[src/rtl/nes_multi_pad_reader.sv]
// nes_multi_pad_reader
//   Polls NUM_PADS serial game pads (NES 8-bit or SNES 16-bit) over one shared
//   latch (srl_o) and shift clock (srclk_o), each pad having its own serial
//   data line. A poll starts automatically at every frame-counter wrap while
//   en_i is high. All pads are published together in one cycle, with a valid
//   strobe and per-button press-edge pulses.
//
// Ports
//   clk_i      system clock
//   reset_i    synchronous reset, active low
//   en_i       1 = allow new polls (a poll in progress always completes)
//   sdata_i    per-pad serial data, active low, asynchronous
//   srl_o      shared latch, registered
//   srclk_o    shared shift clock, registered
//   buttons_o  pad p bit i at [p*NUM_BITS+i], 1 = pressed
//              (bit0 A, 1 B, 2 SEL, 3 STRT, 4 UP, 5 DN, 6 L, 7 R)
//   pressed_o  one-cycle pulse per button on its 0->1 transition
//   valid_o    one-cycle pulse in the cycle buttons_o takes a new value
//   busy_o     high while a poll is in progress
//
// state  | meaning
// IDLE   | waiting for frame counter == 0 with en_i high
// LATCH  | srl high for LATCH_CYC cycles
// LOW    | srclk low for CLK_DIV cycles, sample bit on the last cycle
// HIGH   | srclk high for CLK_DIV cycles (absent after the last bit)
// DONE   | one cycle, publish shadow to buttons/pressed/valid

module nes_multi_pad_reader #(
  parameter int NUM_PADS  = 2,
  parameter int NUM_BITS  = 8,
  parameter int LATCH_CYC = 600,
  parameter int CLK_DIV   = 300,
  parameter int POLL_CYC  = 833333
) (
  input  logic                         clk_i,
  input  logic                         reset_i,
  input  logic                         en_i,
  input  logic [NUM_PADS-1:0]          sdata_i,
  output logic                         srl_o,
  output logic                         srclk_o,
  output logic [NUM_PADS*NUM_BITS-1:0] buttons_o,
  output logic [NUM_PADS*NUM_BITS-1:0] pressed_o,
  output logic                         valid_o,
  output logic                         busy_o
);

  localparam int VW      = NUM_PADS * NUM_BITS;
  localparam int TMAX    = (LATCH_CYC > CLK_DIV) ? LATCH_CYC : CLK_DIV;
  localparam int TW      = $clog2(TMAX);
  localparam int BW      = $clog2(NUM_BITS);
  localparam int FW      = $clog2(POLL_CYC);
  localparam int LATENCY = LATCH_CYC + (2 * NUM_BITS - 1) * CLK_DIV + 1;

  // A poll must finish before the next frame wrap, otherwise a start would be missed.
  generate
    if (LATENCY >= POLL_CYC) begin : g_latency_check
      $error("nes_multi_pad_reader: poll latency %0d not below POLL_CYC %0d", LATENCY, POLL_CYC);
    end
  endgenerate

  typedef enum logic [2:0] {
    S_IDLE,
    S_LATCH,
    S_LOW,
    S_HIGH,
    S_DONE
  } state_t;

  state_t                state_q, state_d;
  logic [TW-1:0]         timer_q, timer_d;
  logic [BW-1:0]         bit_q, bit_d;
  logic [VW-1:0]         shadow_q, shadow_d;
  logic [VW-1:0]         shadow_shift;
  logic [FW-1:0]         frame_q;
  logic [NUM_PADS-1:0]   sync1_q, sync2_q;
  logic                  srl_q, srclk_q, busy_q, valid_q;
  logic [VW-1:0]         buttons_q, pressed_q;

  // Bits arrive A first; shifting in at the MSB leaves bit 0 at the LSB
  // once all NUM_BITS samples have been taken.
  generate
    for (genvar gp = 0; gp < NUM_PADS; gp++) begin : g_pad
      assign shadow_shift[gp*NUM_BITS +: NUM_BITS] =
        {~sync2_q[gp], shadow_q[gp*NUM_BITS+1 +: NUM_BITS-1]};
    end
  endgenerate

  always_comb begin
    state_d  = state_q;
    timer_d  = timer_q;
    bit_d    = bit_q;
    shadow_d = shadow_q;
    unique case (state_q)
      S_IDLE: begin
        if (en_i && (frame_q == '0)) begin
          state_d = S_LATCH;
          timer_d = TW'(LATCH_CYC - 1);
        end
      end
      S_LATCH: begin
        if (timer_q == '0) begin
          state_d = S_LOW;
          timer_d = TW'(CLK_DIV - 1);
          bit_d   = '0;
        end else begin
          timer_d = timer_q - 1'b1;
        end
      end
      S_LOW: begin
        if (timer_q == '0) begin
          shadow_d = shadow_shift;
          timer_d  = TW'(CLK_DIV - 1);
          if (bit_q == BW'(NUM_BITS - 1)) state_d = S_DONE;
          else                            state_d = S_HIGH;
        end else begin
          timer_d = timer_q - 1'b1;
        end
      end
      S_HIGH: begin
        if (timer_q == '0) begin
          state_d = S_LOW;
          timer_d = TW'(CLK_DIV - 1);
          bit_d   = bit_q + 1'b1;
        end else begin
          timer_d = timer_q - 1'b1;
        end
      end
      S_DONE: begin
        state_d = S_IDLE;
      end
      default: begin
        state_d = S_IDLE;
      end
    endcase
  end

  always_ff @(posedge clk_i) begin
    if (!reset_i) begin
      state_q   <= S_IDLE;
      timer_q   <= '0;
      bit_q     <= '0;
      shadow_q  <= '0;
      frame_q   <= '0;
      sync1_q   <= '1;
      sync2_q   <= '1;
      srl_q     <= 1'b0;
      srclk_q   <= 1'b0;
      busy_q    <= 1'b0;
      valid_q   <= 1'b0;
      buttons_q <= '0;
      pressed_q <= '0;
    end else begin
      sync1_q  <= sdata_i;
      sync2_q  <= sync1_q;
      frame_q  <= (frame_q == FW'(POLL_CYC - 1)) ? '0 : frame_q + 1'b1;
      state_q  <= state_d;
      timer_q  <= timer_d;
      bit_q    <= bit_d;
      shadow_q <= shadow_d;
      // Outputs decoded from the next state so they line up with the state itself.
      srl_q    <= (state_d == S_LATCH);
      srclk_q  <= (state_d == S_HIGH);
      busy_q   <= (state_d == S_LATCH) || (state_d == S_LOW) || (state_d == S_HIGH);
      valid_q  <= (state_q == S_DONE);
      if (state_q == S_DONE) begin
        buttons_q <= shadow_q;
        pressed_q <= shadow_q & ~buttons_q;
      end else begin
        pressed_q <= '0;
      end
    end
  end

  assign srl_o     = srl_q;
  assign srclk_o   = srclk_q;
  assign busy_o    = busy_q;
  assign valid_o   = valid_q;
  assign buttons_o = buttons_q;
  assign pressed_o = pressed_q;

endmodule

[config.mk]
export PLATFORM = asap7
export DESIGN_NAME = nes_multi_pad_reader
export DESIGN_NICKNAME = d
export VERILOG_FILES = /design/src/rtl/nes_multi_pad_reader.sv
export SDC_FILE = /design/constraint.sdc
export NUM_CORES = 1
export LEC_CHECK = 0
export ABC_AREA = 1
export CAP_MARGIN = 20
export CORE_AREA = 1 1 11.1 11.3
export CORNER = TC
export CTS_BUF_LIST = BUFx8_ASAP7_75t_R
export DETAILED_ROUTE_END_ITERATION = 16
export DIE_AREA = 0 0 12.1 12.3
export DONT_BUFFER_PORTS = 1
export HOLD_SLACK_MARGIN = 12.0
export PLACE_DENSITY = 0.77
export SYNTH_ARGS = -nofsm -noshare
export SYNTH_HDL_FRONTEND = slang
export SYNTH_SLANG_ARGS = --single-unit
[constraint.sdc]
# times in ps, capacitances in fF
create_clock -name clk_i -period 360 [get_ports clk_i]
set_input_delay 36 -clock clk_i [delete_from_list [all_inputs] [get_ports clk_i]]
set_output_delay 36 -clock clk_i [all_outputs]
set_load 0.5 [all_outputs]
==> metrics.txt, run 1 <==
Layout area overhead=6.56%; drt first-iter violations=114; # IOs=41; CTS tree=built; measured slew at the worst slew-check pin=105 ps; via count=3478; die area=149 um2; worst endpoint required time=408 ps; Root Buffer=BUFx8; DIE WIDTH=12.1 um; maxcap violations=0; setup TNS=0 ps; initial core utilization=0.593; final critical-path share of the clock period=0.860; Synth area leaders=DFFHQNx1, INVx1, AOI21x1; Port Buffer Count=0; maximum vdd drop=3.81 mV; number of global-route vias before repair=3451; WL final=857 um; FF+latch count, synth=92; Hold/Removal Path Class=in -> reg; grt peak-use layer=M3; crit path max fanout=12; DRC Markers=0; htree depth=3; area occupied by registers=26.8 um2; setup repair bufs after CTS=0; FMAX=3.23 GHz; Syn Nets=470; count of cell types in the netlist=28; Post-DRT Antenna Nets=0; Inserted Clock Buffers=9; Comb pwr share=0.179; Crit. End Element=flop; gr usage total=0.0750; Worst Path Arrival=358 ps; Fin. Hold Viols=0; Cell Area, Synth=59.5 um2; sequential power share=0.511; Final GP Congestion=0.525; crit path time final=310 ps; Antenna diodes=0; worst-case clock buffer depth=2; Max-slew headroom=0.673; top cell type's share of synthesized area=0.451; fillers=532; M2 global-route usage=0.154; PostCTS Resize Cnt=0; via density per instance=6.31; Worst-Skew Late Latency=54 ps; syn_area_per_cell=0.128 um2; Yosys top cell by area=DFFHQNx1; Layout Utilization=0.632; Worst setup SP type=flop; PwrDens=10400 nW/um2; Gate Count Post-Synth=465; core region area=100 um2; Crit Path Class=reg -> reg; P_leak=52.8 nW; outcome=complete, no violations; switching share of power=0.292; M3 Use GR=0.159; Internal Power=0.000466 W; Die Ht=12.3 um; Worst-path clk slew=18 ps; pin count of the biggest net entering global routing=26; Ys Warns=1; Pre-antenna DRT Iters=2; layout cell share with drive strength beyond 1=0.136; async set-reset flop share out of synthesis=0; global-route wire length before repair=1.48 mm; grt ovf=0; Clock Power Share=0.310; clock sinks=92; Wirelength per Cell=1.56 um; Nets=477; Final HPWL DP=662 um; unrepaired setup endpoints after global routing=false; Synth Flop Type=DFFHQNx1; final slew viol count=0; Post-synth top cells=DFFHQNx1, INVx1, NAND2x1; Seq/Total Area, Yosys=0.451; skew final=3.67 ps; multi-input logic area=27.4 um2; Setup violations, final=0; num rows=37; M4 usage=0.0237; Net Switching=0.000192 W
## area by class of cell
cell class	count	area share
clock inverter	6	0.00621
timing repair buffer	10	0.0124
clock buffer	10	0.0276
inverter	94	0.0655
tap	74	0.0340
multi-input combinational	265	0.431
sequential	92	0.423
## cell families (layout without fill, tap and decap cells)
| kind of cell | after synthesis | count (layout) | share of synthesized area |
|---|---|---|---|
| buf+inv | 108 | 120 | 0.0897 |
| simple gates | 156 | 156 | 0.252 |
| compound gates | 105 | 105 | 0.197 |
| flops | 92 | 92 | 0.451 |
| xor+xnor | 4 | 4 | 0.0108 |
## power groups by stage
stage | Sequential (W) | Combinational [W] | Clock (W)
finish | 0.000336 | 0.000118 | 0.000204
global route | 0.000336 | 0.000124 | 0.000216
CTS | 0.000336 | 0.000119 | 0.000206
detailed placement | 0.000347 | 0.000117 | 0
global placement | 0.000347 | 0.000115 | 0
floorplan | 0.000345 | 0.000108 | 0
## path summary, 6_finish.rpt
path	start	to	cells past startpoint	slack, ps
min reg2reg	sync1_q[1]	sync2_q[1]	1	45
max reg2reg	timer_q[1]	srclk_o	9	50
min	reset_i	sync2_q[1]	2	13
max	timer_q[1]	srclk_o	9	50
## critical path, stage by stage (launching register included)
cell and delay, ps:
DFFHQNx1 69, NAND2x2 26, NOR2x2 25, NAND2x2 24, NOR2x2 25, NAND2x2 37
BUFx3 37, OAI21x1 14, OAI21x1 26, NOR2x1 15
## flip-flops by register name, summed over array words and instances (netlist names), 3 cells and up
signal,count
bit_q,3
state_q,3
frame_q,20
buttons_o,16
shadow_q,16
pressed_o,16
timer_q,10
## through the flow
stage | instance area [um2] | hold slack, ps | power (W) | std cells | setup slack, ps
final | 63.4 | 13.4 | 0.000658 | 551 | 50.5
after global routing | 63.4 | 12.7 | 0.000676 | 551 | 34.2
after CTS | 63.4 | 12.3 | 0.000661 | 551 | 49.5
after detailed placement | 60.8 | 32.1 | 0.000464 | 529 | 53.7
after global placement | 60.8 | 32.1 | 0.000462 | 529 | 62.2
after floorplan | 59.5 | 45.7 | 0.000453 | 465 | 88.0
## layer usage
metal | up-vias | wire [um]
M7 | - | 0
M6 | 0 | 0
M5 | 0 | 23
M4 | 29 | 55
M3 | 115 | 435
M2 | 1853 | 342
M1 | 1481 | -
## placed cells by master (no fill, tap or decap), drive strengths merged
cell      n
AND2     15
AND3     34
AND4      2
AO21     22
AO22     16
AOI21    34
BUF      20
DFFHQN   92
INV     100
NAND2    46
NAND3     8
NOR2     40
NOR3      3
OA21      9
OA211     1
OAI21    23
OR2       4
OR3       1
OR4       3
XNOR2     1
XOR2      3
## timing repair
action / in CTS / in global routing
hold endpoints to repair: 16 / 0
setup endpoints to repair: 0 / 0
hold buffers: 6 / 0
(Power assumes the default switching activity.)
==> inputs of run 2 (changes only) <==
- clock period: 360 -> 370 ps (I/O delays scaled with it)
==> run 2 against run 1 <==
Register-to-register slack better by 8 ps; sequential power down 3%; combinational power down 3%; global-route usage down 0.28 points; final cell count down 0.36%; final area down 0.18%; utilization down 0.12 points; critical endpoint is now srl_o; highest routed layer unchanged.
==> metrics.txt, run 2 (synthesis results as in run 1) <==
slowest cell on the critical path=DFFHQNx1 (unchanged); Nets=476 (was 477); most common cell after layout, fill and taps aside=INVx1 (unchanged); Worst-path clk slew=17 ps (was 18 ps); M3 Wirelength=414 um (was 435 um); skew final=4.07 ps (was 3.67 ps); core region area=100 um2 (unchanged); Worst setup SP type=flop (unchanged); unrepaired setup endpoints after global routing=false (unchanged); WL M4=59 um (was 55 um); FMAX=3.21 GHz (was 3.23 GHz); Final HPWL DP=631 um (was 662 um); via count=3385 (was 3478); Hold Buf Count CTS=6 (unchanged); worst path cell trace=NAND2x2 -> NOR2x2 -> NAND2x2 -> NOR2x2 -> NAND2x2 -> NOR2x1 -> NOR2x1 -> INVx1 -> NOR2x1 (was NAND2x2 -> NOR2x2 -> NAND2x2 -> NOR2x2 -> NAND2x2 -> BUFx3 -> OAI21x1 -> OAI21x1 -> NOR2x1); measured slew at the worst slew-check pin=93.8 ps (was 105 ps); WP buf/inv=1 (unchanged); Post-DRT Antenna Nets=0 (unchanged); CTS tree=built (unchanged); Die Ht=12.3 um (unchanged); Port Buffer Count=0 (unchanged); final critical-path share of the clock period=0.841 (was 0.860); Layout Utilization=0.631 (was 0.632); crit path max fanout=21 (was 12); global-route wire length before repair=1.43 mm (was 1.48 mm); outcome=complete, no violations (unchanged); Max-slew headroom=0.707 (was 0.673); via density per instance=6.17 (was 6.31); maximum vdd drop=3.95 mV (was 3.81 mV); Crit Path Class=reg -> reg (unchanged); initial core utilization=0.593 (unchanged); grt ovf=0 (unchanged); P_leak=52.6 nW (was 52.8 nW); PostCTS Resize Cnt=0 (unchanged); gr usage total=0.0722 (was 0.0750); CP delay by family, top=simple AND/OR/NAND/NOR gates (unchanged); routed length on M2=340 um (was 342 um); final slew viol count=0 (unchanged); Setup violations, final=0 (unchanged); Pre-antenna DRT Iters=3 (was 2); WL final=836 um (was 857 um); Final GP Congestion=0.527 (was 0.525); Inserted Clock Buffers=9 (unchanged); PwrDens=10100 nW/um2 (was 10400 nW/um2); highest routed layer=M5 (unchanged); Wirelength per Cell=1.52 um (was 1.56 um); Layout area overhead=6.37% (was 6.56%); max reg flops=20 (unchanged); Worst-Skew Late Latency=55 ps (was 54 ps); Root Buffer=BUFx8 (unchanged); setup repair bufs after CTS=0 (unchanged); layout cell share with drive strength beyond 1=0.135 (was 0.136); Most flops, register=frame_q (unchanged); worst endpoint required time=411 ps (was 408 ps); DIE WIDTH=12.1 um (unchanged); critical path's largest stage delay=69 ps (about the same); die area=149 um2 (unchanged); maxcap violations=0 (unchanged); Worst Path Arrival=353 ps (was 358 ps); Fin. Hold Viols=0 (unchanged); crit path time final=311 ps (was 310 ps); DRC Markers=0 (unchanged); number of global-route vias before repair=3308 (was 3451); Crit. End Element=flop (unchanged); num rows=37 (unchanged); FF-to-FF setup slack=59 ps (was 50 ps); setup TNS=0 ps (unchanged); Antenna diodes=0 (unchanged); drt first-iter violations=61 (was 114); pin count of the biggest net entering global routing=34 (was 26); Hold/Removal Path Class=in -> reg (unchanged); worst-case clock buffer depth=2 (unchanged); most frequent cells in the layout=INVx1, DFFHQNx1, NAND2x1 (unchanged); clock sinks=92 (unchanged); # IOs=41 (unchanged); htree depth=3 (unchanged)
-- run 2: changes by cell type in the layout (fill, tap and decap cells not counted) --
cell and change:
INVx4 -1, INVx5 +1, BUFx3 -1, INVx1 -1
-- run 2: worst paths after layout --
check	start	depth (start not counted)	endpoint
setup / recovery	timer_q[1]	9	srl_o
hold / removal	reset_i	2	sync2_q[1]
setup reg to reg	timer_q[1]	9	srl_o
hold reg to reg	sync1_q[1]	1	sync2_q[1]
-- run 2: layout make-up --
type / count / area [um2]
clock buffer: 10 / 1.75
clock inverter: 5 / 0.365
fill: 535 / 37.0
inverter: 94 / 4.16
multi-input combinational: 265 / 27.4
sequential: 92 / 26.8
tap: 74 / 2.16
timing repair buffer: 9 / 0.700
-- run 2: power by group --
part	switching (W)	internal [W]	total (W)	leakage, nW
registers	0.0000116	0.000315	0.000326	20.2
clock network	0.0000999	0.0000972	0.000197	2.77
logic	0.0000730	0.0000409	0.000114	29.6
total	0.000184	0.000453	0.000638	52.6
-- run 2: per-layer routing --
layer	GRT usage	up-vias
M1	-	1478
M2	0.154	1783
M3	0.149	94
M4	0.0284	30
M5	0.0204	0
M6	0	0
M7	0	-
-- run 2: worst register-to-register path, delay by kind of cell (launching register included) --
family / cells / stage delay (ps)
buf+inv: 1 / 12
simple gates: 8 / 218
flops: 1 / 69
-- run 2: stage by stage --
stage          total power, W  cell area (um2)  hold WS, ps  std cells  setup slack (ps)
2_1_floorplan        0.000441             59.5         45.7        465              98.0
3_3_place_gp         0.000449             60.8         33.6        528              59.5
3_5_place_dp         0.000450             60.8         33.1        528              53.9
4_1_cts              0.000641             63.3         12.4        549              57.2
5_1_grt              0.000655             63.3         13.4        549              46.0
6_report             0.000638             63.3         12.8        549              58.7
